`src/rtl/enc_onehot_rr_arbiter.sv`:
```
// Round-robin arbiter for up to 15 requesters. The grant is registered as a
// one-hot vector with a matching binary index. Each grant is capped at
// MAX_HOLD cycles and is always followed by a one-cycle turnaround gap.
//
// state    | meaning
// ---------+-----------------------------------------------------------
// ST_IDLE  | no grant; arbitrates when en_i=1 and any request is set
// ST_GRANT | one requester owns the resource; hold counter running
// ST_GAP   | one-cycle turnaround after a release; requests ignored

module enc_onehot_rr_arbiter #(
   parameter int N        = 15,
   parameter int IDX_W    = 4,
   parameter int MAX_HOLD = 8
) (
   input  logic             clk_i,
   input  logic             rst_i,
   input  logic             en_i,
   input  logic [N-1:0]     req_i,
   output logic [N-1:0]     gnt_o,
   output logic [IDX_W-1:0] gnt_idx_o,
   output logic             gnt_valid_o,
   output logic             timeout_o
);

   localparam int                HOLD_W     = $clog2(MAX_HOLD + 1);
   localparam logic [HOLD_W-1:0] HOLD_LIMIT = HOLD_W'(MAX_HOLD);
   localparam logic [HOLD_W-1:0] HOLD_ONE   = HOLD_W'(1);
   localparam logic [IDX_W-1:0]  LAST_IDX   = IDX_W'(N - 1);
   localparam logic [IDX_W-1:0]  IDX_ONE    = IDX_W'(1);

   typedef enum logic [1:0] {
      ST_IDLE  = 2'd0,
      ST_GRANT = 2'd1,
      ST_GAP   = 2'd2
   } state_t;

   state_t            state_q,   state_d;
   logic [IDX_W-1:0]  ptr_q,     ptr_d;
   logic [HOLD_W-1:0] hold_q,    hold_d;
   logic [N-1:0]      gnt_q,     gnt_d;
   logic [IDX_W-1:0]  gnt_idx_q, gnt_idx_d;
   logic              timeout_q, timeout_d;

   // Arbitration helpers
   logic [N-1:0]      req_hi;
   logic              hi_any;
   logic [IDX_W-1:0]  hi_idx;
   logic              lo_any;
   logic [IDX_W-1:0]  lo_idx;
   logic              sel_any;
   logic [IDX_W-1:0]  sel_idx;
   logic [N-1:0]      sel_onehot;

   // Release-path helpers
   logic              owner_req;
   logic              hold_expired;
   logic [IDX_W-1:0]  ptr_after_release;

   // Rotating-priority pick: requests at or above ptr win first; if none,
   // wrap to the lowest set request below ptr.
   always_comb begin
      req_hi = '0;
      for (int i = 0; i < N; i++) begin
         req_hi[i] = req_i[i] & (IDX_W'(i) >= ptr_q);
      end
   end

   // Lowest set bit of the masked (at/above ptr) request vector.
   always_comb begin
      hi_any = 1'b0;
      hi_idx = '0;
      for (int i = N - 1; i >= 0; i--) begin
         if (req_hi[i]) begin
            hi_any = 1'b1;
            hi_idx = IDX_W'(i);
         end
      end
   end

   // Lowest set bit of the raw request vector, used when the search wraps.
   always_comb begin
      lo_any = 1'b0;
      lo_idx = '0;
      for (int i = N - 1; i >= 0; i--) begin
         if (req_i[i]) begin
            lo_any = 1'b1;
            lo_idx = IDX_W'(i);
         end
      end
   end

   // Final selection and its one-hot form.
   always_comb begin
      sel_any    = hi_any | lo_any;
      sel_idx    = hi_any ? hi_idx : lo_idx;
      sel_onehot = '0;
      for (int i = 0; i < N; i++) begin
         sel_onehot[i] = sel_any && (IDX_W'(i) == sel_idx);
      end
   end

   // The owner's request is read through the one-hot grant, which avoids an
   // out-of-range index when IDX_W can address more than N bits.
   always_comb begin
      owner_req         = |(req_i & gnt_q);
      hold_expired      = (hold_q == HOLD_LIMIT);
      ptr_after_release = (gnt_idx_q == LAST_IDX) ? '0 : (gnt_idx_q + IDX_ONE);
   end

   // Next-state and next-output logic.
   always_comb begin
      state_d   = state_q;
      ptr_d     = ptr_q;
      hold_d    = hold_q;
      gnt_d     = gnt_q;
      gnt_idx_d = gnt_idx_q;
      timeout_d = 1'b0;

      unique case (state_q)
         ST_IDLE: begin
            gnt_d     = '0;
            gnt_idx_d = '0;
            hold_d    = '0;
            if (en_i && sel_any) begin
               state_d   = ST_GRANT;
               gnt_d     = sel_onehot;
               gnt_idx_d = sel_idx;
               hold_d    = HOLD_ONE;
            end
         end

         ST_GRANT: begin
            if (!owner_req || hold_expired) begin
               // A request drop takes precedence over expiry, so a
               // simultaneous drop and expiry is a plain release.
               state_d   = ST_GAP;
               gnt_d     = '0;
               gnt_idx_d = '0;
               hold_d    = '0;
               ptr_d     = ptr_after_release;
               timeout_d = owner_req;
            end else begin
               hold_d = hold_q + HOLD_ONE;
            end
         end

         ST_GAP: begin
            state_d   = ST_IDLE;
            gnt_d     = '0;
            gnt_idx_d = '0;
            hold_d    = '0;
         end

         default: begin
            state_d   = ST_IDLE;
            gnt_d     = '0;
            gnt_idx_d = '0;
            hold_d    = '0;
         end
      endcase
   end

   // State, pointer, counter and output registers with synchronous reset.
   always_ff @(posedge clk_i) begin
      if (rst_i) begin
         state_q   <= ST_IDLE;
         ptr_q     <= '0;
         hold_q    <= '0;
         gnt_q     <= '0;
         gnt_idx_q <= '0;
         timeout_q <= 1'b0;
      end else begin
         state_q   <= state_d;
         ptr_q     <= ptr_d;
         hold_q    <= hold_d;
         gnt_q     <= gnt_d;
         gnt_idx_q <= gnt_idx_d;
         timeout_q <= timeout_d;
      end
   end

   assign gnt_o       = gnt_q;
   assign gnt_idx_o   = gnt_idx_q;
   assign gnt_valid_o = |gnt_q;
   assign timeout_o   = timeout_q;

   a_gnt_onehot0 : assert property (@(posedge clk_i) disable iff (rst_i)
      $onehot0(gnt_q));

   a_hold_bound : assert property (@(posedge clk_i) disable iff (rst_i)
      hold_q <= HOLD_LIMIT);

endmodule

```
`config.mk`:
```
export PLATFORM = asap7
export DESIGN_NAME = enc_onehot_rr_arbiter
export DESIGN_NICKNAME = d
export VERILOG_FILES = /design/src/rtl/enc_onehot_rr_arbiter.sv
export SDC_FILE = /design/constraint.sdc
export NUM_CORES = 1
export LEC_CHECK = 0
export BUFFER_PORTS_ARGS = -buffer_cell BUFx2_ASAP7_75t_R
export CORE_MARGIN = 1
export CORE_UTILIZATION = 60
export CORNER = TC
export CTS_BUF_LIST = BUFx8_ASAP7_75t_R
export DETAILED_ROUTE_END_ITERATION = 12
export PLACE_DENSITY = 0.85
export SYNTH_ARGS = -nofsm -noshare
export SYNTH_HDL_FRONTEND = slang
export SYNTH_SLANG_ARGS = --single-unit
```
`constraint.sdc`:
```
# times in ps, capacitances in fF
create_clock -name clk_i -period 635 [get_ports clk_i]
set_input_delay 127 -clock clk_i [delete_from_list [all_inputs] [get_ports clk_i]]
set_output_delay 127 -clock clk_i [all_outputs]
set_load 2 [all_outputs]
```
`asap7_excerpts/config.mk`:
```
# Excerpt of asap7/config.mk
# A value set with ?= is a default, which the design's own settings replace.
export DONT_USE_CELLS          = *x1p*_ASAP7* *xp*_ASAP7*
export DONT_USE_CELLS          += SDF* ICG*
export PLACE_DENSITY ?= 0.60
export MIN_ROUTING_LAYER       ?= M2
export MIN_CLK_ROUTING_LAYER   ?= M4
export MAX_ROUTING_LAYER       ?= M7
```
`asap7_excerpts/tech.lef`:
```
# Excerpt of asap7/lef/asap7_tech_1x_201209.lef
LAYER M1
  TYPE ROUTING ;
  DIRECTION VERTICAL ;
  PITCH 0.036 ;
  WIDTH 0.018 ;
END M1
LAYER M2
  TYPE ROUTING ;
  DIRECTION HORIZONTAL ;
  WIDTH 0.018 ;
  PITCH 0.045 0.036 ;
END M2
LAYER M3
  TYPE ROUTING ;
  DIRECTION VERTICAL ;
  PITCH 0.036 ;
  WIDTH 0.018 ;
END M3
LAYER M4
  TYPE ROUTING ;
  DIRECTION HORIZONTAL ;
  PITCH 0.048 ;
  WIDTH 0.024 ;
END M4
LAYER M5
  TYPE ROUTING ;
  DIRECTION VERTICAL ;
  PITCH 0.048 ;
  WIDTH 0.024 ;
END M5
LAYER M6
  TYPE ROUTING ;
  DIRECTION HORIZONTAL ;
  PITCH 0.064 ;
  WIDTH 0.032 ;
END M6
LAYER M7
  TYPE ROUTING ;
  DIRECTION VERTICAL ;
  PITCH 0.064 ;
  WIDTH 0.032 ;
  TYPE ROUTING ;
  DIRECTION VERTICAL ;
END M7
# Excerpt of asap7/lef/asap7sc7p5t_28_R_1x_220121a.lef
SITE asap7sc7p5t
  CLASS CORE ;
  SIZE 0.054 BY 0.270 ;
END asap7sc7p5t
```
`asap7_excerpts/setRC.tcl`:
```
# Excerpt of asap7/setRC.tcl
# Resistance in kohm and capacitance in fF, per um of wire. Final timing uses extracted values instead.
set_layer_rc -layer M2 -resistance 4.62311E-02 -capacitance 1.84542E-01
set_layer_rc -layer M3 -resistance 3.63251E-02 -capacitance 1.53955E-01
set_layer_rc -layer M4 -resistance 2.03083E-02 -capacitance 1.89434E-01
set_layer_rc -layer M5 -resistance 1.93005E-02 -capacitance 1.71593E-01
set_layer_rc -layer M6 -resistance 1.18619E-02 -capacitance 1.76146E-01
set_layer_rc -layer M7 -resistance 1.25311E-02 -capacitance 1.47030E-01
set_wire_rc -signal -resistance 3.23151E-02 -capacitance 1.73323E-01
set_wire_rc -clock -resistance 5.13971E-02 -capacitance 1.44549E-01
```
`asap7_excerpts/cells.lib`:
```
/* Parts of the Liberty data used for synthesis and timing (excerpt, values as in the source).
   Cells: for some kinds of gate, the type with the most total area after synthesis of the first
   run. It also covers part of the worst setup path after layout of the first run. Delay tables are
   given for some arcs of that path, cut to the rows and columns near its slews and loads. Where
   several tables fit an arc's edges, the slowest sets its delay; tables that set no delay on this
   path are left out. Further tables are examples, with their first few index points only. All files
   have the units and conditions of the first. Everything else is left out. */
/* asap7/lib/NLDM/asap7sc7p5t_AO_RVT_TT_nldm_211120.lib.gz */
library (asap7sc7p5t_AO_RVT_TT_nldm_211120) {
  delay_model : table_lookup;
  capacitive_load_unit (1,ff);
  leakage_power_unit : "1pW";
  time_unit : "1ps";
  voltage_unit : "1V";
  nom_temperature : 25;
  nom_voltage : 0.7;
  operating_conditions (PVT_0P7V_25C) {
    process : 1;
    temperature : 25;
    voltage : 0.7;
  }
  lu_table_template (delay_template_7x7_x1) {
    variable_1 : input_net_transition;
    variable_2 : total_output_net_capacitance;
  }
  cell (AO32x1_ASAP7_75t_R) {
    area : 0.11664;
    leakage_power () {
      value : 118.948;
    }
    pin (Y) {
      direction : output;
      function : "(A1 * A2 * A3) + (B1 * B2)";
      timing () {
        related_pin : "A1";
        timing_sense : positive_unate;
        timing_type : combinational;
        when : "(A2 * A3 * B1 * !B2)";
        cell_fall (delay_template_7x7_x1) {
          index_1 ("40, 80, 160");
          index_2 ("0.72, 1.44, 2.88");
          values ( \
            "35.1016, 38.5225, 44.2085", \
            "42.2387, 45.8623, 51.795", \
            "52.9263, 56.8324, 63.0898" \
          );
        }
      }
    }
    pin (A1) {
      direction : input;
      capacitance : 0.502399;
      rise_capacitance : 0.498511;
      fall_capacitance : 0.502399;
    }
    pin (A2) {
      direction : input;
      capacitance : 0.416872;
      rise_capacitance : 0.416872;
      fall_capacitance : 0.413182;
    }
    pin (A3) {
      direction : input;
      capacitance : 0.465327;
      rise_capacitance : 0.465327;
      fall_capacitance : 0.461051;
    }
    pin (B1) {
      direction : input;
      capacitance : 0.443051;
      rise_capacitance : 0.443051;
      fall_capacitance : 0.443037;
    }
    pin (B2) {
      direction : input;
      capacitance : 0.401133;
      rise_capacitance : 0.401133;
      fall_capacitance : 0.395474;
    }
  }
  cell (AO32x2_ASAP7_75t_R) {
    area : 0.13122;
    pin (Y) {
      direction : output;
      function : "(A1 * A2 * A3) + (B1 * B2)";
      timing () {
        related_pin : "B2";
        timing_sense : positive_unate;
        timing_type : combinational;
        when : "(A1 * A2 * !A3 * B1)";
        cell_fall (delay_template_7x7_x1) {
          index_1 ("20, 40");
          index_2 ("2.88, 5.76");
          values ( \
            "44.4416, 50.9232", \
            "51.1862, 57.6577" \
          );
        }
      }
    }
    pin (A1) {
      direction : input;
      capacitance : 0.508399;
      rise_capacitance : 0.503929;
      fall_capacitance : 0.508399;
    }
    pin (A2) {
      direction : input;
      capacitance : 0.416656;
      rise_capacitance : 0.416656;
      fall_capacitance : 0.413414;
    }
    pin (A3) {
      direction : input;
      capacitance : 0.463995;
      rise_capacitance : 0.463995;
      fall_capacitance : 0.460589;
    }
    pin (B1) {
      direction : input;
      capacitance : 0.444464;
      rise_capacitance : 0.444464;
      fall_capacitance : 0.444424;
    }
    pin (B2) {
      direction : input;
      capacitance : 0.401344;
      rise_capacitance : 0.401344;
      fall_capacitance : 0.396223;
    }
  }
  cell (AOI211x1_ASAP7_75t_R) {
    area : 0.17496;
    pin (Y) {
      direction : output;
      function : "(!A1 * !B * !C) + (!A2 * !B * !C)";
      timing () {
        related_pin : "A2";
        timing_sense : negative_unate;
        timing_type : combinational;
        cell_fall (delay_template_7x7_x1) {
          index_1 ("20, 40");
          index_2 ("2.88, 5.76, 11.52");
          values ( \
            "32.1728, 48.5665, 81.4881", \
            "38.8025, 55.4117, 88.0605" \
          );
        }
      }
    }
    pin (A1) {
      direction : input;
      capacitance : 0.821352;
      rise_capacitance : 0.813361;
      fall_capacitance : 0.821352;
    }
    pin (A2) {
      direction : input;
      capacitance : 0.905058;
      rise_capacitance : 0.889274;
      fall_capacitance : 0.905058;
    }
    pin (B) {
      direction : input;
      capacitance : 0.880672;
      rise_capacitance : 0.866963;
      fall_capacitance : 0.880672;
    }
    pin (C) {
      direction : input;
      capacitance : 0.96419;
      rise_capacitance : 0.96419;
      fall_capacitance : 0.96351;
    }
  }
}
/* asap7/lib/NLDM/asap7sc7p5t_OA_RVT_TT_nldm_211120.lib.gz */
library (asap7sc7p5t_OA_RVT_TT_nldm_211120) {
  lu_table_template (delay_template_7x7_x1) {
    variable_1 : input_net_transition;
    variable_2 : total_output_net_capacitance;
  }
  cell (OA211x2_ASAP7_75t_R) {
    area : 0.11664;
    leakage_power () {
      value : 158.446;
    }
    pin (Y) {
      direction : output;
      function : "(A1 * B * C) + (A2 * B * C)";
      timing () {
        related_pin : "C";
        timing_sense : positive_unate;
        timing_type : combinational;
        when : "(A1 * A2 * B)";
        cell_fall (delay_template_7x7_x1) {
          index_1 ("80, 160, 320");
          index_2 ("1.44, 2.88, 5.76");
          values ( \
            "64.0913, 68.2256, 74.6866", \
            "86.499, 91.0953, 98.195", \
            "118.42, 123.889, 131.769" \
          );
        }
      }
    }
    pin (A1) {
      direction : input;
      capacitance : 0.488092;
      rise_capacitance : 0.483123;
      fall_capacitance : 0.488092;
    }
    pin (A2) {
      direction : input;
      capacitance : 0.516908;
      rise_capacitance : 0.516651;
      fall_capacitance : 0.516908;
    }
    pin (B) {
      direction : input;
      capacitance : 0.393812;
      rise_capacitance : 0.393812;
      fall_capacitance : 0.387549;
    }
    pin (C) {
      direction : input;
      capacitance : 0.404454;
      rise_capacitance : 0.404454;
      fall_capacitance : 0.395856;
    }
  }
}
/* asap7/lib/NLDM/asap7sc7p5t_SEQ_RVT_TT_nldm_220123.lib */
library (asap7sc7p5t_SEQ_RVT_TT_nldm_220123) {
  lu_table_template (delay_template_7x7) {
    variable_1 : input_net_transition;
    variable_2 : total_output_net_capacitance;
  }
  power_lut_template (passive_power_template_7x1) {
    variable_1 : input_transition_time;
  }
  cell (DFFHQNx1_ASAP7_75t_R) {
    area : 0.2916;
    leakage_power () {
      value : 229.737;
    }
    pin (QN) {
      direction : output;
      function : "IQN";
      timing () {
        related_pin : "CLK";
        timing_sense : non_unate;
        timing_type : rising_edge;
        cell_fall (delay_template_7x7) {
          index_1 ("10, 20");
          index_2 ("11.52, 23.04");
          values ( \
            "93.7363, 131.906", \
            "97.0178, 135.181" \
          );
        }
      }
    }
    pin (CLK) {
      direction : input;
      capacitance : 0.474736;
      rise_capacitance : 0.474467;
      fall_capacitance : 0.474736;
      internal_power () {
        when : "(!D * !QN)";
        fall_power (passive_power_template_7x1) {
          index_1 ("5, 10, 20");
          values ( \
            "0.573837, 0.570405, 0.564506" \
          );
        }
      }
    }
    pin (D) {
      direction : input;
      capacitance : 0.558822;
      rise_capacitance : 0.558822;
      fall_capacitance : 0.555706;
    }
    ff (IQN,IQNN) {
      clocked_on : "CLK";
      next_state : "!D";
    }
  }
}
/* asap7/lib/NLDM/asap7sc7p5t_SIMPLE_RVT_TT_nldm_211120.lib.gz */
library (asap7sc7p5t_SIMPLE_RVT_TT_nldm_211120) {
  lu_table_template (delay_template_7x7_x1) {
    variable_1 : input_net_transition;
    variable_2 : total_output_net_capacitance;
  }
  cell (AND4x1_ASAP7_75t_R) {
    area : 0.10206;
    pin (Y) {
      direction : output;
      function : "(A * B * C * D)";
      timing () {
        related_pin : "B";
        timing_sense : positive_unate;
        timing_type : combinational;
        cell_rise (delay_template_7x7_x1) {
          index_1 ("20, 40, 80");
          index_2 ("1.44, 2.88");
          values ( \
            "35.3909, 42.3627", \
            "39.8292, 46.6872", \
            "46.3338, 53.5603" \
          );
        }
      }
    }
    pin (A) {
      direction : input;
      capacitance : 0.59462;
      rise_capacitance : 0.593463;
      fall_capacitance : 0.59462;
    }
    pin (B) {
      direction : input;
      capacitance : 0.552521;
      rise_capacitance : 0.552521;
      fall_capacitance : 0.541169;
    }
    pin (C) {
      direction : input;
      capacitance : 0.549304;
      rise_capacitance : 0.549304;
      fall_capacitance : 0.53609;
    }
    pin (D) {
      direction : input;
      capacitance : 0.567779;
      rise_capacitance : 0.567779;
      fall_capacitance : 0.554802;
    }
  }
  cell (NOR3x2_ASAP7_75t_R) {
    area : 0.2916;
    pin (Y) {
      direction : output;
      function : "(!A * !B * !C)";
      timing () {
        related_pin : "A";
        timing_sense : negative_unate;
        timing_type : combinational;
        cell_rise (delay_template_7x7_x1) {
          index_1 ("20, 40, 80");
          index_2 ("1.44, 2.88, 5.76");
          values ( \
            "13.273, 16.7221, 22.5964", \
            "16.3687, 20.843, 28.2476", \
            "20.2574, 26.3064, 35.9364" \
          );
        }
      }
    }
    pin (A) {
      direction : input;
      capacitance : 2.66285;
      rise_capacitance : 2.66285;
      fall_capacitance : 2.65501;
    }
    pin (B) {
      direction : input;
      capacitance : 2.60414;
      rise_capacitance : 2.50222;
      fall_capacitance : 2.60414;
    }
    pin (C) {
      direction : input;
      capacitance : 2.40228;
      rise_capacitance : 2.28919;
      fall_capacitance : 2.40228;
    }
  }
}
```
# The excerpt's cells in the synthesized netlist of the first run
# synth_cell_usage
lib_cell	n	total_area_um2
DFFHQNx1	30	8.748
AO32x1	19	2.216
OA211x2	15	1.750
AOI211x1	5	0.875
AND4x1	7	0.714
NOR3x2	1	0.292
AO32x2	1	0.131
types not in the excerpt (29)	170	15.557
total	248	30.283

# Slew, load and delay along the final worst setup path of the first run
# Extracted parasitics: loads include the wires, and delays are computed at the effective capacitance, not at the whole load.
# layout_launch
path_type	reg-to-reg
launch_clk_at_ps	46.4
# layout_arcs
lib_cell	pins	edge_in_out	input_wire_delay_ps	input_transition_ps	load_cap_fF	cell_delay_ps	t_out_ps
DFFHQNx1	CLK to QN	rise to fall	0.0	13.7	15.78	107.4	153.8
OA211x2	C to Y	fall to fall	3.5	125.2	2.67	80.5	237.7
AO32x2	B2 to Y	fall to fall	0.1	22.8	4.49	48.8	286.6
NOR3x2	A to Y	fall to rise	0.4	27.4	2.50	17.2	304.3
AND4x1	B to Y	rise to rise	0.1	22.7	1.92	38.2	342.6
AOI211x1	A2 to Y	rise to fall	0.2	25.3	5.59	49.1	391.9
AO32x1	A1 to Y	fall to fall	0.7	82.5	0.79	42.9	435.6
# layout_capture
arrival_ps	435.7
required_time_ps	676.6
slack_ps	240.9

==> flow_summary.yaml, run 1 <==
worst_setup_path:
  arrival_ps: 436
  crit_start: "ptr_q[3]$_SDFFE_PP0P_"
  slowest_stage: "DFFHQNx1"
  critPathRequiredTime_ps: 677
  worstPathMaxFanout: 21
  reg2reg_from: "ptr_q[3]$_SDFFE_PP0P_"
  cp_top_family: "compound AO/OA/AOI/OAI gates"
  cp-start-kind: "flip-flop"
  worst_setup_path_end_kind: "flip-flop"
  crit_buf_inv: 0
  slowest_delay_ps: 107
  path_class: "flip-flop to flip-flop"
  worstPathCellList: "OA211x2, AO32x2, NOR3x2, AND4x1, AOI211x1, AO32x1"
pwr:
  p_sw_uw: 48.4
  power.internal_uw: 110
  finalPower_uw: 159
  ir_drop_mv: 1.43
  power_leakage_nw: 29.9
  clockPowerShare: 0.345
  seqPwrFrac: 0.404
  swShare: 0.305
  pwr-share-comb: 0.250
  powerDensity_mw_per_mm2: 4580
sta:
  hold_violations: 0
  finalSetupViolCount: 0
  worstMarginPinSlew_ps: 154
  relSlewSlack: 0.519
  fin_crit_ps: 394
  fin_ws_ps: 241
  slew_violations: 0
  tns_ps: 0
  clock.fmax_ghz: 2.54
  fin_skew_ps: 2.02
  finalCritPeriodShare: 0.621
  rsz0062_at_grt: "false"
synthesis:
  ys_top_cells_by_count: "INVx1, DFFHQNx1, AO32x1, OA211x2, OA21x2"
  avgSynthCellArea_um2: 0.122
  syn_area_um2: 30.3
  synth_area_leader_cell: "DFFHQNx1"
  ys.warnings.count: 1
  async_flop_share: 0
  syn-instance-count: 248
  synth_seq_area_share: 0.289
  synth_nets: 266
  synth_area_leaders: "DFFHQNx1, AO32x1, OA211x2"
  synth_ff_type: "DFFHQNx1"
  yosys_register_bits: 30
  synth.most_common_cell: "INVx1"
  yosys.area.top_type_share: 0.289
  yosys.cell_types.count: 36
floorplan:
  row_count: 26
  core_um2: 49.7
  die_w_um: 9.10
  die_area_um2: 82.9
  design.portCount: 39
  die_h_um: 9.10
  start_util: 0.610
placement:
  place_inst: 326
  io_buffer_count: 38
  place.detailed.hpwl_um: 505
  pre_cts_ws_ps: 239
  gp_congestion: 0.568
routing:
  drc: 0
  num_vias: 2620
  wirelength_um: 661
  drt-initial-drc-count: 75
  drtAntennaViolNets: 0
  first_pass_iters: 4
  drt-vias-per-instance: 7.84
  routedWlPerCell_um: 1.98
cts:
  h-tree-depth: 2
  numCtsBuffers: 5
  cts_tree: "built"
  cts_hold_buf: 0
  cts_root_buffer: "BUFx8"
  cts_setup_buffers: 0
  max-clock-path-buffers: 2
  cts-resized-gates: 0
  clock_sinks: 30
  clock_latency_ps: 47
  cts.clk_slew.worst_paths_ps: 14
worst_hold_path:
  hold_path.startpoint: "gnt_o[1]$_SDFFE_PP0P_"
  hp-class: "flip-flop to flip-flop"
global_routing:
  grt_overflow: 0
  grt_pass1_wl_um: 1080
  grt_usage: 0.104
  grt_max_degree: 22
  grt_pass1_vias: 2392
finish:
  antenna_cells: 0
  layout-drive-gt1-share: 0.355
  fin_cells: 334
  synthToLayoutAreaGrowth_pct: 14.7
  fin_nets: 299
status:
  status: "finished clean"
run:
  drv_cap: 0
## layout by cell type, fill, tap and decap left out, types with 10 or more instances in the layout
| cell | instances |
|---|---|
| OA211x2 | 15 |
| INVx1 | 38 |
| BUFx2 | 38 |
| AO21x1 | 11 |
| OA21x2 | 13 |
| NOR2x1 | 11 |
| DFFHQNx1 | 30 |
| OR4x1 | 12 |
| AO32x1 | 19 |
| AND2x2 | 10 |
## routing by layer
layer  wire length [um]  vias to the layer above  share of wire  track usage
M6                    0                        0              0            0
M4                   72                       38           0.11       0.0262
M7                    0                        -              0            0
M2                  214                     1391           0.32        0.220
M3                  343                      194           0.52        0.216
M1                    -                      997              -            -
M5                   30                        0          0.045       0.0387
## sequential cells by signal, indices dropped and copies added (netlist names)
signal,count
state_q,2
timeout_o,1
hold_q,4
gnt_idx_o,4
ptr_q,4
gnt_o,15
## kinds of logic (layout without fill, tap and decap cells)
group,after synthesis,in the layout,synth area share
AO/OA/AOI/OAI,91,91,0.366
XOR/XNOR,3,3,0.0159
buffers and inverters,50,84,0.0891
flip-flops,30,30,0.289
AND/OR/NAND/NOR,74,74,0.240
## worst min-delay path: cells and delay by family (launching register included)
family / cells / cell delay, ps
compound gates: 1 / 21
flops: 1 / 51
buf+inv: 1 / 12
## stage by stage
stage	hold slack (ps)	utilization	area (um2)
after CTS	70.6	0.699	34.7
after floorplan	76.5	-	30.3
after global routing	73.1	0.699	34.7
after detailed placement	70.0	0.675	33.5
final	71.2	0.699	34.7
after global placement	69.8	0.675	33.5
## worst paths after layout
kind / to / slack, ps / cells after the start
min: gnt_o[1]$_SDFFE_PP0P_ / 71 / 2
min reg2reg: gnt_o[1]$_SDFFE_PP0P_ / 71 / 2
max: gnt_o[12]$_SDFFE_PP0P_ / 241 / 6
max reg2reg: gnt_o[12]$_SDFFE_PP0P_ / 241 / 6
## power groups by stage
stage	clock network (mW)	logic (mW)	registers (mW)
detailed placement	0	0.0391	0.0659
CTS	0.0550	0.0394	0.0642
global route	0.0568	0.0413	0.0644
floorplan	0	0.0349	0.0630
global placement	0	0.0389	0.0659
finish	0.0549	0.0398	0.0643
## final cells by class
class	count	area [um2]
tap	52	1.52
multi-input combinational	168	18.8
clock inverter	2	0.146
clock buffer	6	1.05
sequential	30	8.75
timing repair buffer	38	2.77
fill	259	14.9
inverter	38	1.66
Power figures use the tool's default switching activity.
==> run 2, diff against run 1 <==
--- a/config.mk
+++ b/config.mk
@@ -7,11 +7,11 @@
 export LEC_CHECK = 0
 export BUFFER_PORTS_ARGS = -buffer_cell BUFx2_ASAP7_75t_R
 export CORE_MARGIN = 1
-export CORE_UTILIZATION = 60
+export CORE_UTILIZATION = 59
 export CORNER = TC
 export CTS_BUF_LIST = BUFx8_ASAP7_75t_R
 export DETAILED_ROUTE_END_ITERATION = 12
-export PLACE_DENSITY = 0.85
+export PLACE_DENSITY = 0.84
 export SYNTH_ARGS = -nofsm -noshare
 export SYNTH_HDL_FRONTEND = slang
 export SYNTH_SLANG_ARGS = --single-unit
==> constraint.sdc (replaced) <==
# times in ps, capacitances in fF
create_clock -name clk_i -period 385 [get_ports clk_i]
set_input_delay 77 -clock clk_i [delete_from_list [all_inputs] [get_ports clk_i]]
set_output_delay 77 -clock clk_i [all_outputs]
set_load 2 [all_outputs]
==> run 2 against run 1 <==
Effect of this change:
- register-to-register slack got worse by 210 ps
- critical path depth did not move
- clock power rose by 48%
- die area rose by 1.3%
- combinational power rose by 76%
- fmax rose by 13%
- clock skew fell by 0.17 ps
- global-route usage fell by 0.47 points
- setup slack got worse by 210 ps
- worst hold slack got worse by 24 ps
==> flow_summary.yaml, run 2 (same netlist as run 1, synthesis figures left out) <==
status:
  status: "finished clean"
cts:
  cts_tree: "built"
  cts.clk_slew.worst_paths_ps: 14
  h-tree-depth: 2
  cts_hold_buf: 0
  numCtsBuffers: 5
  cts_root_buffer: "BUFx8"
  clock_latency_ps: 47
  clock_sinks: 30
  cts_setup_buffers: 0
  cts-resized-gates: 0
  max-clock-path-buffers: 2
finish:
  largest_reg_flops: 15
  fin_nets: 304
  antenna_cells: 0
  multi_input_area_um2: 18.8
  fin_cells: 339
  synthToLayoutAreaGrowth_pct: 15.9
  regArea_um2: 8.75
  most-common-layout-cells: "INVx1, BUFx2, DFFHQNx1"
  layout-drive-gt1-share: 0.366
  n_fill_cell: 270
global_routing:
  grt_pass1_vias: 2397
  grt_overflow: 0
  grt_pass1_wl_um: 1090
  grt_max_degree: 20
  grt_usage: 0.0989
sta:
  fin_ws_ps: 35.8
  finalHoldWorstSlack_ps: 46.7
  rsz0062_at_grt: "false"
  tns_ps: 0
  slew_violations: 0
  fin_crit_ps: 349
  relSlewSlack: 0.636
  worstMarginPinSlew_ps: 117
  hold_violations: 0
  clock.fmax_ghz: 2.86
  finalCritPeriodShare: 0.907
  finalSetupViolCount: 0
  fin_skew_ps: 1.85
worst_hold_path:
  hp-class: "input port to flip-flop"
routing:
  m3WireLength_um: 348
  drt-vias-per-instance: 7.76
  num_vias: 2629
  routedWlPerCell_um: 2.01
  wirelength_um: 681
  drtAntennaViolNets: 0
  first_pass_iters: 3
  wl_m2_um: 236
  wl_m4_um: 71
  drt-initial-drc-count: 38
  drc: 0
floorplan:
  die_h_um: 9.16
  die_w_um: 9.16
  core_um2: 50.0
  design.portCount: 39
  start_util: 0.605
  die_area_um2: 84.0
  row_count: 26
pwr:
  swShare: 0.311
  clockPowerShare: 0.318
  power_leakage_nw: 30.7
  powerDensity_mw_per_mm2: 7260
  finalPower_uw: 255
  ir_drop_mv: 1.68
  seqPwrFrac: 0.407
  p_sw_uw: 79.2
  power.internal_uw: 176
  pwr-share-comb: 0.274
placement:
  io_buffer_count: 38
  pre_cts_ws_ps: 40.3
  place_inst: 331
  place.detailed.hpwl_um: 529
  gp_congestion: 0.545
worst_setup_path:
  worst_setup_path_end_kind: "flip-flop"
  crit_buf_inv: 0
  slowest_stage: "DFFHQNx1"
  critPathRequiredTime_ps: 427
  worstPathMaxFanout: 14
  path_class: "flip-flop to flip-flop"
  arrival_ps: 391
  cp-start-kind: "flip-flop"
  worstPathCellList: "OR3x1, AO32x2, NOR3x2, AND4x1, AOI211x1, AO32x1"
  cp_top_family: "compound AO/OA/AOI/OAI gates"
  slowest_delay_ps: 94
run:
  drv_cap: 0
-- run 2: cell count changes in the layout (fill, tap and decap cells not counted) --
cell,delta
BUFx8,-1
BUFx6f,+1
BUFx3,+4
INVx4,-1
INVx2,+1
INVx3,+1
-- run 2: layer usage --
layer	share of wire	up-vias	GRT usage
M1	-	1007	-
M2	0.35	1395	0.218
M3	0.51	191	0.203
M4	0.10	36	0.0249
M5	0.035	0	0.0310
M6	0	0	0
M7	0	-	0
-- run 2: power groups by stage --
stage / Combinational, mW / Sequential, mW / Clock [mW]
after floorplan: 0.0576 / 0.104 / 0
after global placement: 0.0688 / 0.106 / 0
after detailed placement: 0.0691 / 0.106 / 0
after CTS: 0.0694 / 0.104 / 0.0810
after global routing: 0.0725 / 0.104 / 0.0845
final: 0.0699 / 0.104 / 0.0811
-- run 2: final timing paths --
path,depth (start not counted),slack (ps),startpoint,endpoint
setup reg to reg,6,36,ptr_q[0]$_SDFFE_PP0P_,gnt_o[10]$_SDFFE_PP0P_
hold reg to reg,2,71,gnt_o[1]$_SDFFE_PP0P_,gnt_o[1]$_SDFFE_PP0P_
hold / removal,2,47,rst_i,ptr_q[0]$_SDFFE_PP0P_
setup / recovery,6,36,ptr_q[0]$_SDFFE_PP0P_,gnt_o[10]$_SDFFE_PP0P_
-- run 2: worst reg2reg max path: stages, from the launching register on --
cell and delay [ps]:
DFFHQNx1 94, OR3x1 58, AO32x2 49, NOR3x2 17, AND4x1 39, AOI211x1 45
AO32x1 42
-- run 2: stage by stage --
stage	cell area, um2	utilization
after floorplan	30.3	-
after global placement	34.0	0.680
after detailed placement	34.0	0.680
after CTS	35.1	0.701
after global routing	35.1	0.701
final	35.1	0.701
-- run 2: layout make-up --
type	count	area share
clock buffers	5	0.0249
clock inverters	3	0.00540
inverters	38	0.0474
multi-input cells	168	0.537
flip-flops and latches	30	0.249
well taps	52	0.0432
repair buffers	43	0.0931
